### config.mk
export PLATFORM = ihp-sg13g2
export DESIGN_NAME = seg7_scan_ctrl
export DESIGN_NICKNAME = d
export VERILOG_FILES = /design/src/rtl/seg7_scan_ctrl_pkg.sv /design/src/rtl/seg7_hex_decoder.sv /design/src/rtl/seg7_scan_ctrl.sv
export VERILOG_INCLUDE_DIRS = /design/src /design/src/rtl
export SDC_FILE = /design/constraint.sdc
export NUM_CORES = 1
export LEC_CHECK = 0
export ABC_AREA = 1
export BUFFER_PORTS_ARGS = -buffer_cell sg13g2_buf_4
export CAP_MARGIN = 20
export CORE_ASPECT_RATIO = 1.25
export CORE_MARGIN = 24
export CORE_UTILIZATION = 60
export CTS_BUF_LIST = sg13g2_buf_2
export CTS_CLUSTER_SIZE = 5
export DETAILED_ROUTE_END_ITERATION = 6
export PLACE_DENSITY = 0.82
export SYNTH_ARGS = -nofsm -noshare
export SYNTH_HDL_FRONTEND = slang
export SYNTH_SLANG_ARGS = --single-unit
export TNS_END_PERCENT = 5
### constraint.sdc
create_clock -name FPGA_CLK -period 3.8 [get_ports FPGA_CLK]
set_input_delay 0.57 -clock FPGA_CLK [delete_from_list [all_inputs] [get_ports FPGA_CLK]]
set_output_delay 0.57 -clock FPGA_CLK [all_outputs]
set_load 0.03 [all_outputs]
### src/rtl/omdazz_defs.vh
// Board-level constants shared by the seven-segment scan logic: scan timing defaults
// and the active-low hex font (bit 7 is the decimal point, left off here).
`ifndef OMDAZZ_DEFS_VH
`define OMDAZZ_DEFS_VH

localparam int SCAN_DIV_DEF  = 50000;
localparam int BLANK_CYC_DEF = 500;

// Index 0 is the leftmost entry, so HEX_FONT[n] is the pattern for nibble n.
localparam logic [0:15][7:0] HEX_FONT = {
    8'hC0, 8'hF9, 8'hA4, 8'hB0, 8'h99, 8'h92, 8'h82, 8'hF8,
    8'h80, 8'h90, 8'h88, 8'h83, 8'hC6, 8'hA1, 8'h86, 8'h8E
};

`endif

### src/rtl/seg7_scan_ctrl_pkg.sv
// Shared types and helpers for the four-digit multiplexed display scanner.
// Pure declarations: no timing and no flow control of its own.
package seg7_scan_ctrl_pkg;

`include "omdazz_defs.vh"

    typedef enum logic {
        ST_DEAD  = 1'b0,
        ST_DRIVE = 1'b1
    } scan_state_t;

    typedef struct packed {
        logic [15:0] value;
        logic [3:0]  dp;
        logic [3:0]  blank;
        logic        lzb;
    } disp_t;

    // True when nibble 'dig' and every more-significant nibble of 'value' are zero.
    function automatic logic lead_zero(input logic [15:0] value, input logic [1:0] dig);
        logic z;
        z = 1'b1;
        for (int i = 0; i < 4; i++) begin
            if (i >= int'(dig) && value[4*i +: 4] != 4'h0) begin
                z = 1'b0;
            end
        end
        return z;
    endfunction

endpackage

### src/rtl/seg7_hex_decoder.sv
// Nibble to active-low segment pattern (dp bit held high); purely combinational,
// zero latency, no flow control.
module seg7_hex_decoder
    import seg7_scan_ctrl_pkg::*;
(
    input  logic [3:0] nibble,
    output logic [7:0] seg
);

    always_comb begin
        seg = HEX_FONT[nibble];
    end

endmodule

### src/rtl/seg7_scan_ctrl.sv
// Four-digit multiplexed 7-seg scanner; DIG/SEG registered one cycle behind the slot counter.
// Loads are double-buffered: IN_READY drops on accept and returns the cycle after FRAME_TICK.
module seg7_scan_ctrl
    import seg7_scan_ctrl_pkg::*;
#(
    parameter int SCAN_DIV  = SCAN_DIV_DEF,
    parameter int BLANK_CYC = BLANK_CYC_DEF
) (
    input  logic        FPGA_CLK,
    input  logic        RESET_BUT,
    input  logic        IN_VALID,
    output logic        IN_READY,
    input  logic [15:0] IN_VALUE,
    input  logic [3:0]  IN_DP,
    input  logic [3:0]  IN_BLANK,
    input  logic        IN_LZB,
    output logic [3:0]  DIG,
    output logic [7:0]  SEG,
    output logic        FRAME_TICK
);

    localparam int            CW        = (SCAN_DIV > 2) ? $clog2(SCAN_DIV) : 1;
    localparam logic [CW-1:0] CNT_LAST  = CW'(SCAN_DIV - 1);
    localparam logic [CW-1:0] CNT_BLANK = CW'(BLANK_CYC);

    logic [CW-1:0] cnt_q, cnt_d;
    logic [1:0]    slot_q, slot_d;
    scan_state_t   state_q, state_d;
    disp_t         disp_q, disp_d;
    disp_t         pend_q, pend_d;
    logic          pend_full_q, pend_full_d;
    logic [3:0]    dig_q, dig_d;
    logic [7:0]    seg_q, seg_d;

    logic          frame_end;
    logic          accept;
    logic [1:0]    dig_idx;
    logic [3:0]    cur_nib;
    logic [7:0]    font_seg;
    logic          suppress;

    // Slot timing: counter, slot index and DEAD/DRIVE state all advance together.
    always_comb begin
        cnt_d  = cnt_q + 1'b1;
        slot_d = slot_q;
        if (cnt_q == CNT_LAST) begin
            cnt_d  = '0;
            slot_d = slot_q + 2'd1;
        end
        state_d = (cnt_d < CNT_BLANK) ? ST_DEAD : ST_DRIVE;
    end

    assign frame_end = (cnt_q == CNT_LAST) && (slot_q == 2'd3);
    assign accept    = IN_VALID && !pend_full_q;

    always_comb begin
        disp_d      = disp_q;
        pend_d      = pend_q;
        pend_full_d = pend_full_q;
        if (frame_end && pend_full_q) begin
            disp_d      = pend_q;
            pend_full_d = 1'b0;
        end
        if (accept) begin
            pend_d      = '{value: IN_VALUE, dp: IN_DP, blank: IN_BLANK, lzb: IN_LZB};
            pend_full_d = 1'b1;
        end
    end

    // Slot 0 is the leftmost digit, which is DIG bit 3 / nibble [15:12].
    assign dig_idx  = 2'd3 - slot_q;
    assign cur_nib  = disp_q.value[{dig_idx, 2'b00} +: 4];
    assign suppress = disp_q.lzb && (dig_idx != 2'd0) && lead_zero(disp_q.value, dig_idx);

    seg7_hex_decoder u_dec (
        .nibble (cur_nib),
        .seg    (font_seg)
    );

    always_comb begin
        dig_d = 4'hF;
        seg_d = 8'hFF;
        if (state_q == ST_DRIVE && !disp_q.blank[dig_idx]) begin
            if (suppress) begin
                // A suppressed zero keeps its decimal point visible.
                if (disp_q.dp[dig_idx]) begin
                    dig_d = ~(4'b0001 << dig_idx);
                    seg_d = 8'h7F;
                end
            end else begin
                dig_d = ~(4'b0001 << dig_idx);
                seg_d = font_seg & {~disp_q.dp[dig_idx], 7'h7F};
            end
        end
    end

    always_ff @(posedge FPGA_CLK or posedge RESET_BUT) begin
        if (RESET_BUT) begin
            cnt_q       <= '0;
            slot_q      <= 2'd0;
            state_q     <= ST_DEAD;
            disp_q      <= '0;
            pend_q      <= '0;
            pend_full_q <= 1'b0;
            dig_q       <= 4'hF;
            seg_q       <= 8'hFF;
        end else begin
            cnt_q       <= cnt_d;
            slot_q      <= slot_d;
            state_q     <= state_d;
            disp_q      <= disp_d;
            pend_q      <= pend_d;
            pend_full_q <= pend_full_d;
            dig_q       <= dig_d;
            seg_q       <= seg_d;
        end
    end

    assign IN_READY   = !pend_full_q;
    assign DIG        = dig_q;
    assign SEG        = seg_q;
    assign FRAME_TICK = frame_end;

endmodule

==> impl_table.tex, run 1 <==
\begin{tabular}{lr}
\hline
Metric & Value \\
\hline
\multicolumn{2}{l}{\textbf{Outcome}} \\
\quad Outcome & finished with violations \\
\quad Violations in the final reports & fanout limit \\
\multicolumn{2}{l}{\textbf{Timing}} \\
\quad Worst slew margin relative to its limit & 85.5\% \\
\quad Worst Max-Slew Pin Slew & approximately 360 ps \\
\quad RSZ-0062 raised after global routing & false \\
\quad Max Slew Vio Count & 0 \\
\quad Min Tclk post-route & between 2000 and 2500 ps \\
\quad Final total negative setup slack & 0 ps \\
\quad Count of endpoints failing hold in the final timing report & 0 \\
\quad Final clock skew & 15.0 ps \\
\quad Post-route fraction of the period consumed by the critical path & a little under three fifths \\
\quad Endpoints failing setup & 0 \\
\quad Number of max-fanout violations in the final report & 1 \\
\quad Timing-limited maximum frequency & approximately 0.46 GHz \\
\multicolumn{2}{l}{\textbf{Clocking}} \\
\quad Number of buffers between clock root and the deepest sink & 2 \\
\quad Clock slew at reported path FFs & 70 ps \\
\quad Resize count post-CTS & 0 \\
\quad Hold-fix buffers, CTS & 0 \\
\quad Root buf cell & buf\_2 \\
\quad Clock tree sinks & roughly 80 \\
\quad Post-CTS setup repair buffer count & 0 \\
\quad Source-to-sink clock delay at the later pin of the worst-skew pair & about 340 ps \\
\quad H-tree levels & 4 \\
\quad Number of CTS-inserted buffers & 17 \\
\quad Clock tree from TritonCTS & built \\
\multicolumn{2}{l}{\textbf{Floorplan}} \\
\quad Width of the chip & 143 microns \\
\quad Initial core utilization & 62.7\% \\
\quad Area of the core region & 0.0107 sq mm \\
\quad Vertical extent of the die & 166 microns \\
\quad Number of rows in the core area & 30 \\
\quad Inserted tap cell count & 0 \\
\quad Die ar. & 0.0237 sq mm \\
\quad Num ports & between 40 and 50 \\
\multicolumn{2}{l}{\textbf{GRT}} \\
\quad Global-route wire length before repair & 17.2 mm \\
\quad Overall track demand over capacity in global routing & 6.41\% \\
\quad Maximum number of pins on one net before global-route repair & 17 \\
\quad Global-route Metal4 utilization & 0.265\% \\
\quad Number of antenna violations at the first check in global routing & 0 \\
\quad Metal3 routing resource usage after global routing & under 10\% \\
\quad GR Metal2 Demand/Resource & 16.8\% \\
\quad Overflow after GRT & 0 \\
\quad Number of global-route vias before repair & 2820 \\
\quad Layer with the highest usage after global routing & Metal2 \\
\multicolumn{2}{l}{\textbf{Setup path}} \\
\quad Setup Crit Path Kind & reg -> out \\
\quad Crit-path slowest cell & nor4\_2 \\
\quad Cell-by-cell trace of the critical path & nand2\_2 -> nor3\_2 -> inv\_1 -> nor4\_2 -> inv\_2 -> nor3\_1 -> buf\_4 \\
\quad CP bufs+invs & 3 \\
\quad Kind of cell adding the most delay to the critical path & simple AND/OR/NAND/NOR gates \\
\quad CP Max Fanout & 7 \\
\quad Maximum cell stage delay along the critical path & roughly 340 ps \\
\quad Critical Path Sink Type & output pin \\
\quad Arrival time of the worst setup path & approximately 1600 ps \\
\quad Critical Path Source Type & flop \\
\quad Worst Path Required & 3230 ps \\
\multicolumn{2}{l}{\textbf{Placement}} \\
\quad Count of port buffers added during placement & just over 40 \\
\quad RD Place Congestion & 0.474 \\
\quad Number of placed cells counting well taps & 463 \\
\quad Post-detailed-placement half-perimeter wirelength & slightly above 8 mm \\
\multicolumn{2}{l}{\textbf{Synthesis}} \\
\quad Compound-gate portion of the synthesized area & between 10\% and 20\% \\
\quad Flip-flop and latch count after synthesis & around 80 \\
\quad Number of nets in the synthesized netlist & 434 \\
\quad Mean instance size in the synthesized netlist & approximately 17 sq um \\
\quad Simple logic cell fraction of the synthesized area & 18.4\% \\
\quad Most used flip-flop cell after synthesis & dfrbpq\_1 \\
\quad Post-synthesis cell type with the largest combined area & dfrbpq\_1 \\
\quad Cells taking the most area after synthesis & dfrbpq\_1 60\%, nor2\_1 8.2\%, a21oi\_1 8.1\%, inv\_1 6.0\%, nand2\_1 3.2\% \\
\quad Area share of the leading cell type in the synthesized netlist & 59.8\% \\
\quad Xor/xnor cell area share of the yosys netlist & 1.73\% \\
\quad Dominant combinational cell family by area after synthesis & simple AND/OR/NAND/NOR gates \\
\quad Multiplexer share of the synthesized area & 0\% \\
\quad Syn. warnings & 1 \\
\quad Synthesized cell area & 0.00672 sq mm \\
\quad Count of unique library cells instantiated by Yosys & 24 \\
\quad Cell count after synthesis & 406 \\
\quad Post-synthesis sequential area ratio & between 50\% and 60\% \\
\multicolumn{2}{l}{\textbf{Power}} \\
\quad Comb pwr share & 2.0\% \\
\quad Switching part of the total & about 14\% \\
\quad Int Power & around 1.2 mW \\
\quad Worst supply voltage drop on vdd & 1.35 mV \\
\quad Clock Power Share & 19.9\% \\
\quad Leakage & roughly 240 nW \\
\quad Part of the power in registers & 78.1\% \\
\quad Power density normalized to cell area & 188 mW/mm\^{}2 \\
\quad Sw power & 199 uW \\
\multicolumn{2}{l}{\textbf{Layout}} \\
\quad Layout Cells excl Fill & between 400 and 500 \\
\quad Net count, final & 510 \\
\quad Fraction of final layout cells sized beyond drive strength 1 & 13.6\% \\
\quad Total inserted antenna cells & 0 \\
\quad Layout overhead on the synthesized area & 12.6\% \\
\multicolumn{2}{l}{\textbf{Drt}} \\
\quad Routed len/inst & 20.9 microns \\
\quad DR pass1 iterations & 4 \\
\quad Routed Antenna Nets & 0 \\
\quad Number of remaining DRC errors & 0 \\
\quad DRT iter0 DRCs & around 190 \\
\quad Total Wirelength & 10.3 mm \\
\quad Routed via count & 2807 \\
\quad Via density per instance & around 5.7 \\
\multicolumn{2}{l}{\textbf{Flow run}} \\
\quad Maximum Capacitance Violations & 0 \\
\multicolumn{2}{l}{\textbf{Min path}} \\
\quad Worst min path class & reg -> reg \\
\hline
\end{tabular}
==> layout make-up <==
class	count	area, sq um
Inverter	75	410
Timing Repair Buffer	69	798
Fill cell	492	3160
Multi-Input combinational cell	237	2110
Sequential cell	82	4020
Clock buffer	17	154
Clock inverter	14	76.2
==> per-stage QoR <==
step	setup WS (ps)	hold slack [ps]	power, mW	instance area (sq um)	utilization, %
detailed placement	1800	285	1.16	7330	68.4
global route	1420	319	1.46	7560	70.5
CTS	1610	297	1.43	7560	70.5
floorplan	1600	269	1.14	6720	-
global placement	1930	280	1.16	7330	68.4
finish	1620	295	1.42	7560	70.5
==> cells in the mapped netlist (2+ instances only) <==
cell type / instances
and2_1: 2
nand3_1: 10
xor2_1: 2
a221oi_1: 5
xnor2_1: 6
nor3_2: 5
nor3_1: 11
nand4_1: 5
nand2_1: 30
nor2_1: 76
dfrbpq_1: 82
inv_1: 74
buf_8: 6
nor2b_1: 6
a21oi_1: 60
buf_1: 6
nand2_2: 2
o21ai_1: 8
a22oi_1: 5
==> power groups by stage <==
stage                     logic, mW  registers [mW]  clock network [mW]
final                        0.0283            1.11               0.284
after global routing         0.0309            1.11               0.325
after CTS                    0.0286            1.11               0.292
after detailed placement     0.0285            1.13                   0
after global placement       0.0279            1.13                   0
after floorplan             0.00809            1.14                   0
==> cells by family (layout without fill, tap and decap cells) <==
kind of cell / after synthesis / in the layout
AND/OR/NAND/NOR: 150 / 150
AO/OA/AOI/OAI: 79 / 79
buffers and inverters: 87 / 175
XOR/XNOR: 8 / 8
flip-flops: 82 / 82
==> layer usage <==
metal   share of wire [%]  wire length, microns
Metal5                  0                     0
Metal4                2.9                   302
Metal3                 41                  4260
Metal2                 56                  5750
==> path summary, 6_finish.rpt <==
kind / startpoint / endpoint / slack, ps / depth (start not counted)
worst max-delay path: cnt_q[0] / FRAME_TICK / 1620 / 7
worst min-delay path: pend_q[15] / disp_q[15] / 290 / 2
worst max register to register: cnt_q[0] / disp_q[19] / 1740 / 11
max in group asynchronous: RESET_BUT / pend_q[9] / 2520 / 5
min in group asynchronous: RESET_BUT / disp_q[13] / 600 / 2
worst min register to register: pend_q[15] / disp_q[15] / 290 / 2
==> layout by cell type, fill, tap and decap left out, types with 2 or more instances in the layout <==
cell type,Yosys,final
nand2_2,2,2
xor2_1,2,2
a22oi_1,5,5
nand2_1,30,30
nor2_1,76,76
dfrbpq_1,82,82
nand3_1,10,10
buf_4,0,41
buf_2,0,17
buf_1,6,28
and2_1,2,2
xnor2_1,6,6
nand4_1,5,5
nor3_1,11,11
o21ai_1,8,8
a221oi_1,5,5
inv_1,74,88
nor3_2,5,5
a21oi_1,60,60
nor2b_1,6,6
==> worst reg2reg max path: stages, from the launching register on <==
cell	delay, ps
dfrbpq_1	230
nand2_2	90
nor3_2	130
inv_1	70
nor4_2	340
inv_2	130
nor3_2	150
buf_1	200
buf_1	190
buf_1	170
buf_1	160
a21oi_1	90
==> flip-flops by register name (all words and copies together) (netlist names) <==
register and cells:
state_q 1, DIG 4, slot_q 2, pend_q 25
pend_full_q 1, disp_q 25, cnt_q 16, SEG 8
Power figures use the tool's default switching activity.
==> inputs of run 2 (changes only) <==
--- a/config.mk
+++ b/config.mk
@@ -11,11 +11,11 @@
 export CAP_MARGIN = 20
 export CORE_ASPECT_RATIO = 1.25
 export CORE_MARGIN = 24
-export CORE_UTILIZATION = 60
+export CORE_UTILIZATION = 59
 export CTS_BUF_LIST = sg13g2_buf_2
 export CTS_CLUSTER_SIZE = 5
 export DETAILED_ROUTE_END_ITERATION = 6
-export PLACE_DENSITY = 0.82
+export PLACE_DENSITY = 0.81
 export SYNTH_ARGS = -nofsm -noshare
 export SYNTH_HDL_FRONTEND = slang
 export SYNTH_SLANG_ARGS = --single-unit
==> constraint.sdc (replaced) <==
create_clock -name FPGA_CLK -period 2.3 [get_ports FPGA_CLK]
set_input_delay 0.345 -clock FPGA_CLK [delete_from_list [all_inputs] [get_ports FPGA_CLK]]
set_output_delay 0.345 -clock FPGA_CLK [all_outputs]
set_load 0.03 [all_outputs]
==> run 2 against run 1 <==
  * The flow still finishes with violations (fanout limit)
  * Total power rose by 65%
  * Sequential share of layout area fell by 0.051 points
  * Register-to-register slack got worse by 1200 ps
  * Via count fell by 2.0%
  * Critical path depth did not move
  * Worst setup slack got worse by 1300 ps
  * First-iteration DRC count fell by 9.4%
  * Utilization fell by 0.29 points
  * Cell count rose by 0.20%
  * Clock skew fell by 2.6 ps
  * Die area rose by 1.2%
  * Largest cell class unchanged
  * Highest routed layer is now Metal5
==> impl_table.tex, run 2 (synthesis gave the netlist of run 1 again) <==
\begin{tabular}{lr}
\hline
Metric & Value \\
\hline
\multicolumn{2}{l}{\textbf{Power}} \\
\quad Part of the power in registers & 78.0\% (was 78.1\%) \\
\quad Worst supply voltage drop on vdd & 2.10 mV (was 1.35 mV) \\
\quad Int Power & 2.02 mW (was 1.23 mW) \\
\quad Power density normalized to cell area & 311 mW/mm\^{}2 (was 188 mW/mm\^{}2) \\
\quad Comb pwr share & 2.0\% (about the same) \\
\quad Power Total & 2.35 mW (was 1.42 mW) \\
\quad Leakage & 239 nW (was 241 nW) \\
\quad Clock Power Share & 20.0\% (was 19.9\%) \\
\quad Switching part of the total & 14.0\% (about the same) \\
\quad Sw power & 330 uW (was 199 uW) \\
\multicolumn{2}{l}{\textbf{Setup path}} \\
\quad Critical Path Sink Type & output pin (unchanged) \\
\quad Setup Crit Path Kind & reg -> out (unchanged) \\
\quad Critical Path Source Type & flop (unchanged) \\
\quad CP Max Fanout & 7 (unchanged) \\
\quad Worst Path Required & 1960 ps (was 3230 ps) \\
\quad Register-to-register setup slack & 560 ps (was 1740 ps) \\
\quad CP bufs+invs & 3 (unchanged) \\
\quad Cell-by-cell trace of the critical path & nand2\_2 -> nor3\_2 -> inv\_1 -> nor4\_2 -> inv\_2 -> nor3\_1 -> buf\_4 (unchanged) \\
\quad Crit-path slowest cell & nor4\_2 (unchanged) \\
\quad Maximum cell stage delay along the critical path & 320 ps (was 340 ps) \\
\quad Kind of cell adding the most delay to the critical path & simple AND/OR/NAND/NOR gates (unchanged) \\
\quad Arrival time of the worst setup path & 1620 ps (was 1610 ps) \\
\multicolumn{2}{l}{\textbf{Timing}} \\
\quad Final clock skew & 12.4 ps (was 15.0 ps) \\
\quad Count of endpoints failing hold in the final timing report & 0 (unchanged) \\
\quad Timing-limited maximum frequency & 0.510 GHz \\
\quad Worst slew margin relative to its limit & 85.3\% (was 85.5\%) \\
\quad Final total negative setup slack & 0 ps (unchanged) \\
\quad Endpoints failing setup & 0 (unchanged) \\
\quad Min Tclk post-route & 1960 ps \\
\quad RSZ-0062 raised after global routing & false (unchanged) \\
\quad Worst Max-Slew Pin Slew & 369 ps (was 364 ps) \\
\quad Number of max-fanout violations in the final report & 1 (unchanged) \\
\quad Max Slew Vio Count & 0 (unchanged) \\
\quad Post-route fraction of the period consumed by the critical path & between 80\% and 90\% \\
\multicolumn{2}{l}{\textbf{Layout}} \\
\quad Number of filler instances in the final layout & 519 (was 492) \\
\quad Final standard cell utilization of the core & 70.2\% (was 70.5\%) \\
\quad Layout Cells excl Fill & 495 (was 494) \\
\quad Commonest non-fill, non-tap cells in the layout & 88 x inv\_1, 82 x dfrbpq\_1, 76 x nor2\_1, 60 x a21oi\_1, 41 x buf\_4 (unchanged) \\
\quad Layout overhead on the synthesized area & 12.7\% (was 12.6\%) \\
\quad Total inserted antenna cells & 0 (unchanged) \\
\quad Fraction of final layout cells sized beyond drive strength 1 & 13.5\% (was 13.6\%) \\
\quad Leading cell type in the layout, fill and taps excluded & inv\_1 (unchanged) \\
\quad Net count, final & 511 (was 510) \\
\quad Registers with the most flip-flops & disp\_q x25, pend\_q x25, cnt\_q x16 (unchanged) \\
\multicolumn{2}{l}{\textbf{Clocking}} \\
\quad Clock tree from TritonCTS & built (unchanged) \\
\quad Clock slew at reported path FFs & 70 ps (about the same) \\
\quad Root buf cell & buf\_2 (unchanged) \\
\quad Number of buffers between clock root and the deepest sink & 2 (unchanged) \\
\quad Resize count post-CTS & 0 (unchanged) \\
\quad Number of CTS-inserted buffers & 17 (unchanged) \\
\quad Hold-fix buffers, CTS & 0 (unchanged) \\
\quad H-tree levels & 4 (unchanged) \\
\quad Clock tree sinks & 82 (unchanged) \\
\quad Source-to-sink clock delay at the later pin of the worst-skew pair & 340 ps (about the same) \\
\quad Post-CTS setup repair buffer count & 0 (unchanged) \\
\multicolumn{2}{l}{\textbf{Drt}} \\
\quad Routed via count & 2752 (was 2807) \\
\quad Sum of Metal4 wire segment lengths after detailed routing & 273 microns (was 302 microns) \\
\quad Routed len/inst & 20.4 microns (was 20.9 microns) \\
\quad DR pass1 iterations & 4 (unchanged) \\
\quad Via density per instance & 5.56 (was 5.68) \\
\quad Number of remaining DRC errors & 0 (unchanged) \\
\quad Total Wirelength & 10.1 mm (was 10.3 mm) \\
\quad DRT iter0 DRCs & 173 (was 191) \\
\quad Metal2 Routed Length & 5.62 mm (was 5.75 mm) \\
\quad Metal3 WL post-DR & 4.19 mm (was 4.26 mm) \\
\quad Routed Antenna Nets & 0 (unchanged) \\
\multicolumn{2}{l}{\textbf{Placement}} \\
\quad Count of port buffers added during placement & 41 (unchanged) \\
\quad Number of placed cells counting well taps & 464 (was 463) \\
\quad RD Place Congestion & 0.469 (was 0.474) \\
\quad Post-detailed-placement half-perimeter wirelength & 7.97 mm (was 8.17 mm) \\
\multicolumn{2}{l}{\textbf{Floorplan}} \\
\quad Width of the chip & 143 microns (about the same) \\
\quad Initial core utilization & 62.3\% (was 62.7\%) \\
\quad Num ports & 42 (unchanged) \\
\quad Die ar. & 0.0240 sq mm (was 0.0237 sq mm) \\
\quad Number of rows in the core area & 30 (unchanged) \\
\quad Area of the core region & 0.0108 sq mm (was 0.0107 sq mm) \\
\quad Inserted tap cell count & 0 (unchanged) \\
\quad Vertical extent of the die & 167 microns (was 166 microns) \\
\multicolumn{2}{l}{\textbf{GRT}} \\
\quad Maximum number of pins on one net before global-route repair & 17 (unchanged) \\
\quad Overflow after GRT & 0 (unchanged) \\
\quad Number of antenna violations at the first check in global routing & 0 (unchanged) \\
\quad Global-route wire length before repair & 16.9 mm (was 17.2 mm) \\
\quad Number of global-route vias before repair & 2780 (was 2820) \\
\quad Overall track demand over capacity in global routing & 6.27\% (was 6.41\%) \\
\multicolumn{2}{l}{\textbf{Flow run}} \\
\quad Maximum Capacitance Violations & 0 (unchanged) \\
\multicolumn{2}{l}{\textbf{Outcome}} \\
\quad Violations in the final reports & fanout limit (unchanged) \\
\quad Outcome & finished with violations (unchanged) \\
\multicolumn{2}{l}{\textbf{Min path}} \\
\quad Worst min path class & in -> reg (was reg -> reg) \\
\hline
\end{tabular}
run 2: final cells by class:
class	instances	area, sq um	area share (%)
Timing Repair Buffer	70	806	10.6
Clock buffer	17	154	2.04
Clock inverter	14	76.2	1.01
Inverter	75	410	5.42
Multi-Input combinational cell	237	2110	27.8
Sequential cell	82	4020	53.1
run 2: worst paths after layout:
kind	cells after the start	endpoint	from
setup reg to reg	10	disp_q[5]	cnt_q[0]
hold / removal	3	pend_q[5]	IN_DP[0]
min in group asynchronous	2	disp_q[10]	RESET_BUT
hold reg to reg	2	disp_q[4]	pend_q[4]
setup / recovery	7	FRAME_TICK	cnt_q[0]
max in group asynchronous	4	disp_q[18]	RESET_BUT
run 2: layer usage:
layer,vias up,part of all wire [%],global-route usage [%]
Metal1,1526,-,-
Metal5,-,0.37,0
Metal2,1181,55,16.1
Metal3,43,41,9.46
Metal4,2,2.7,0.188
run 2: power groups by stage:
stage	combinational, mW	sequential, mW	clock [mW]
after CTS	0.0474	1.84	0.482
after global routing	0.0512	1.83	0.539
final	0.0467	1.84	0.471
after floorplan	0.0133	1.88	0
after global placement	0.0461	1.87	0
after detailed placement	0.0472	1.87	0
run 2: worst register-to-register path, stage delays in order, from the launching register on:
cell      delay, ps
dfrbpq_1        240
nand2_2          90
nor3_2          130
inv_1            80
nor4_2          320
inv_2           120
nor3_2          170
buf_1           200
buf_1           170
nor2_1           60
a21oi_1          60
run 2: per-stage QoR:
| step | setup slack, ps | hold slack (ps) | instance area [sq um] |
|---|---|---|---|
| after floorplan | 326 | 269 | 6720 |
| after global placement | 679 | 284 | 7340 |
| after detailed placement | 583 | 285 | 7340 |
| after CTS | 293 | 156 | 7570 |
| after global routing | 109 | 121 | 7570 |
| final | 338 | 172 | 7570 |
==> inputs of run 3 (changes only) <==
--- a/config.mk
+++ b/config.mk
@@ -11,11 +11,11 @@
 export CAP_MARGIN = 20
 export CORE_ASPECT_RATIO = 1.25
 export CORE_MARGIN = 24
-export CORE_UTILIZATION = 59
-export CTS_BUF_LIST = sg13g2_buf_2
+export CORE_UTILIZATION = 58
+export CTS_BUF_LIST = sg13g2_buf_16
 export CTS_CLUSTER_SIZE = 5
 export DETAILED_ROUTE_END_ITERATION = 6
-export PLACE_DENSITY = 0.81
+export PLACE_DENSITY = 0.8
 export SYNTH_ARGS = -nofsm -noshare
 export SYNTH_HDL_FRONTEND = slang
 export SYNTH_SLANG_ARGS = --single-unit
==> run 3 against run 2 <==
  * Critical path type unchanged
  * The run still ends with fanout limit unresolved
  * First-iteration DRC count rose by 17%
  * Via count rose by 2.6%
  * Critical path depth did not move
  * Combinational power rose by 2%
  * Highest routed layer is now Metal4
  * Cell count rose by 0.81%
  * Clock skew barely moved
  * Sequential power barely moved
  * Sequential cell count did not move
==> impl_table.tex, run 3 (synthesis gave the netlist of run 1 again) <==
\begin{tabular}{lr}
\hline
Metric & Value \\
\hline
\multicolumn{2}{l}{\textbf{Outcome}} \\
\quad Outcome & finished with violations (unchanged) \\
\quad Violations in the final reports & fanout limit (unchanged) \\
\multicolumn{2}{l}{\textbf{Floorplan}} \\
\quad Initial core utilization & 59.7\% (was 62.3\%) \\
\quad Width of the chip & 144 microns (was 143 microns) \\
\quad Die ar. & 0.0243 sq mm (was 0.0240 sq mm) \\
\quad Area of the core region & 0.0112 sq mm (was 0.0108 sq mm) \\
\quad Num ports & 42 (unchanged) \\
\quad Vertical extent of the die & 168 microns (was 167 microns) \\
\quad Number of rows in the core area & 31 (was 30) \\
\quad Inserted tap cell count & 0 (unchanged) \\
\multicolumn{2}{l}{\textbf{Clocking}} \\
\quad Source-to-sink clock delay at the later pin of the worst-skew pair & 220 ps (was 340 ps) \\
\quad Number of buffers between clock root and the deepest sink & 2 (unchanged) \\
\quad Hold-fix buffers, CTS & 0 (unchanged) \\
\quad Clock tree from TritonCTS & built (unchanged) \\
\quad Clock slew at reported path FFs & 20 ps (was 70 ps) \\
\quad H-tree levels & 4 (unchanged) \\
\quad Resize count post-CTS & 0 (unchanged) \\
\quad Post-CTS setup repair buffer count & 0 (unchanged) \\
\quad Root buf cell & buf\_16 (was buf\_2) \\
\quad Clock tree sinks & 82 (unchanged) \\
\quad Number of CTS-inserted buffers & 17 (unchanged) \\
\multicolumn{2}{l}{\textbf{GRT}} \\
\quad Maximum number of pins on one net before global-route repair & 17 (unchanged) \\
\quad Overflow after GRT & 0 (unchanged) \\
\quad Global-route wire length before repair & 18.0 mm (was 16.9 mm) \\
\quad Layer with the highest usage after global routing & Metal2 (unchanged) \\
\quad Metal3 routing resource usage after global routing & 8.75\% (was 9.46\%) \\
\quad Number of antenna violations at the first check in global routing & 0 (unchanged) \\
\quad GR Metal2 Demand/Resource & 17.6\% (was 16.1\%) \\
\quad Overall track demand over capacity in global routing & 6.43\% (was 6.27\%) \\
\quad Number of global-route vias before repair & 2926 (was 2780) \\
\quad Global-route Metal4 utilization & 0.582\% (was 0.188\%) \\
\multicolumn{2}{l}{\textbf{Layout}} \\
\quad Registers with the most flip-flops & disp\_q x25, pend\_q x25, cnt\_q x16 (unchanged) \\
\quad Total non-filler cell area in the finished layout & 0.00822 sq mm (was 0.00757 sq mm) \\
\quad Total inserted antenna cells & 0 (unchanged) \\
\quad Layout overhead on the synthesized area & 22.3\% (was 12.7\%) \\
\quad Final standard cell utilization of the core & 73.0\% (was 70.2\%) \\
\quad Layout Cells excl Fill & 499 (was 495) \\
\quad Net count, final & 515 (was 511) \\
\quad Leading cell type in the layout, fill and taps excluded & inv\_1 (unchanged) \\
\quad Fraction of final layout cells sized beyond drive strength 1 & 13.6\% (was 13.5\%) \\
\quad Commonest non-fill, non-tap cells in the layout & 88 x inv\_1, 82 x dfrbpq\_1, 76 x nor2\_1, 60 x a21oi\_1, 41 x buf\_4 (unchanged) \\
\multicolumn{2}{l}{\textbf{Drt}} \\
\quad Via density per instance & 5.66 (was 5.56) \\
\quad Routed Antenna Nets & 0 (unchanged) \\
\quad Routed len/inst & 21.2 microns (was 20.4 microns) \\
\quad Routed via count & 2824 (was 2752) \\
\quad Number of remaining DRC errors & 0 (unchanged) \\
\quad DRT iter0 DRCs & 202 (was 173) \\
\quad Total Wirelength & 10.6 mm (was 10.1 mm) \\
\quad DR pass1 iterations & 4 (unchanged) \\
\multicolumn{2}{l}{\textbf{Timing}} \\
\quad Min Tclk post-route & 1640 ps (was 1960 ps) \\
\quad Timing-limited maximum frequency & 0.611 GHz (was 0.510 GHz) \\
\quad RSZ-0062 raised after global routing & false (unchanged) \\
\quad Worst slew margin relative to its limit & 84.6\% (was 85.3\%) \\
\quad Max Slew Vio Count & 0 (unchanged) \\
\quad Endpoints failing setup & 0 (unchanged) \\
\quad Count of endpoints failing hold in the final timing report & 0 (unchanged) \\
\quad Number of max-fanout violations in the final report & 1 (unchanged) \\
\quad Post-route fraction of the period consumed by the critical path & 71.2\% (was 85.3\%) \\
\quad Final total negative setup slack & 0 ps (unchanged) \\
\quad Worst Max-Slew Pin Slew & 387 ps (was 369 ps) \\
\quad Final clock skew & 12.5 ps (was 12.4 ps) \\
\quad Worst hold margin & 286 ps (was 172 ps) \\
\multicolumn{2}{l}{\textbf{Setup path}} \\
\quad Arrival time of the worst setup path & 1290 ps (was 1620 ps) \\
\quad CP Max Fanout & 5 (was 7) \\
\quad Worst Path Required & 1960 ps (about the same) \\
\quad Critical Path Sink Type & output pin (unchanged) \\
\quad Crit-path slowest cell & dfrbpq\_1 (was nor4\_2) \\
\quad CP bufs+invs & 3 (unchanged) \\
\quad Cell-by-cell trace of the critical path & nand2\_2 -> nor3\_2 -> inv\_1 -> nor4\_2 -> inv\_2 -> nor3\_1 -> buf\_4 (unchanged) \\
\quad Setup Crit Path Kind & reg -> out (unchanged) \\
\quad Maximum cell stage delay along the critical path & 230 ps (was 320 ps) \\
\quad Kind of cell adding the most delay to the critical path & simple AND/OR/NAND/NOR gates (unchanged) \\
\quad Critical Path Source Type & flop (unchanged) \\
\multicolumn{2}{l}{\textbf{Power}} \\
\quad Power density normalized to cell area & 418 mW/mm\^{}2 (was 311 mW/mm\^{}2) \\
\quad Worst supply voltage drop on vdd & 2.89 mV (was 2.10 mV) \\
\quad Leakage & 254 nW (was 239 nW) \\
\multicolumn{2}{l}{\textbf{Placement}} \\
\quad Post-detailed-placement half-perimeter wirelength & 8.29 mm (was 7.97 mm) \\
\quad Count of port buffers added during placement & 41 (unchanged) \\
\quad Number of placed cells counting well taps & 468 (was 464) \\
\quad RD Place Congestion & 0.482 (was 0.469) \\
\quad Placed standard-cell area & 0.00737 sq mm (was 0.00734 sq mm) \\
\multicolumn{2}{l}{\textbf{Min path}} \\
\quad Worst min path class & reg -> reg (was in -> reg) \\
\multicolumn{2}{l}{\textbf{Flow run}} \\
\quad Maximum Capacitance Violations & 0 (unchanged) \\
\hline
\end{tabular}
==> run 3: cell count changes in the layout (fill, tap and decap cells not counted), sizes merged <==
cell / previous run / this run
buf: 87 / 91
==> run 3: cell type report <==
class,count,area (sq um)
Multi-Input combinational cell,237,2110
Clock inverter,14,76.2
Timing Repair Buffer,74,836
Fill cell,471,3030
Inverter,75,410
Clock buffer,17,771
Sequential cell,82,4020
==> run 3: report_power, final <==
group | switching (mW) | total, mW | internal, mW
Sequential | 0 | 1.86 | 1.86
Combinational | 0.0226 | 0.0477 | 0.0251
Clock | 0.448 | 1.53 | 1.08
Total | 0.471 | 3.44 | 2.97
==> run 3: final timing paths <==
kind	startpoint	depth (start not counted)	endpoint	slack [ps]
max	cnt_q[0]	7	FRAME_TICK	660
min	pend_q[17]	2	disp_q[17]	290
max reg2reg	cnt_q[0]	10	disp_q[22]	730
min reg2reg	pend_q[17]	2	disp_q[17]	290
max in group asynchronous	RESET_BUT	5	SEG[5]	1220
min in group asynchronous	RESET_BUT	3	pend_full_q	590
==> run 3: stage by stage <==
| step | setup WS (ps) | power (mW) |
|---|---|---|
| after CTS | 640 | 3.46 |
| after floorplan | 326 | 1.89 |
| after global placement | 838 | 1.92 |
| after detailed placement | 781 | 1.92 |
| final | 663 | 3.44 |
| after global routing | 550 | 3.51 |
==> run 3: tightest hold or removal path, stage by stage (launching register included) <==
cell      delay [ps]
dfrbpq_1         160
inv_1             40
a21oi_1           50
==> run 3: layer usage <==
metal	share of wire [%]	wire length, microns
Metal5	0	0
Metal4	5.4	576
Metal3	39	4100
Metal2	56	5920
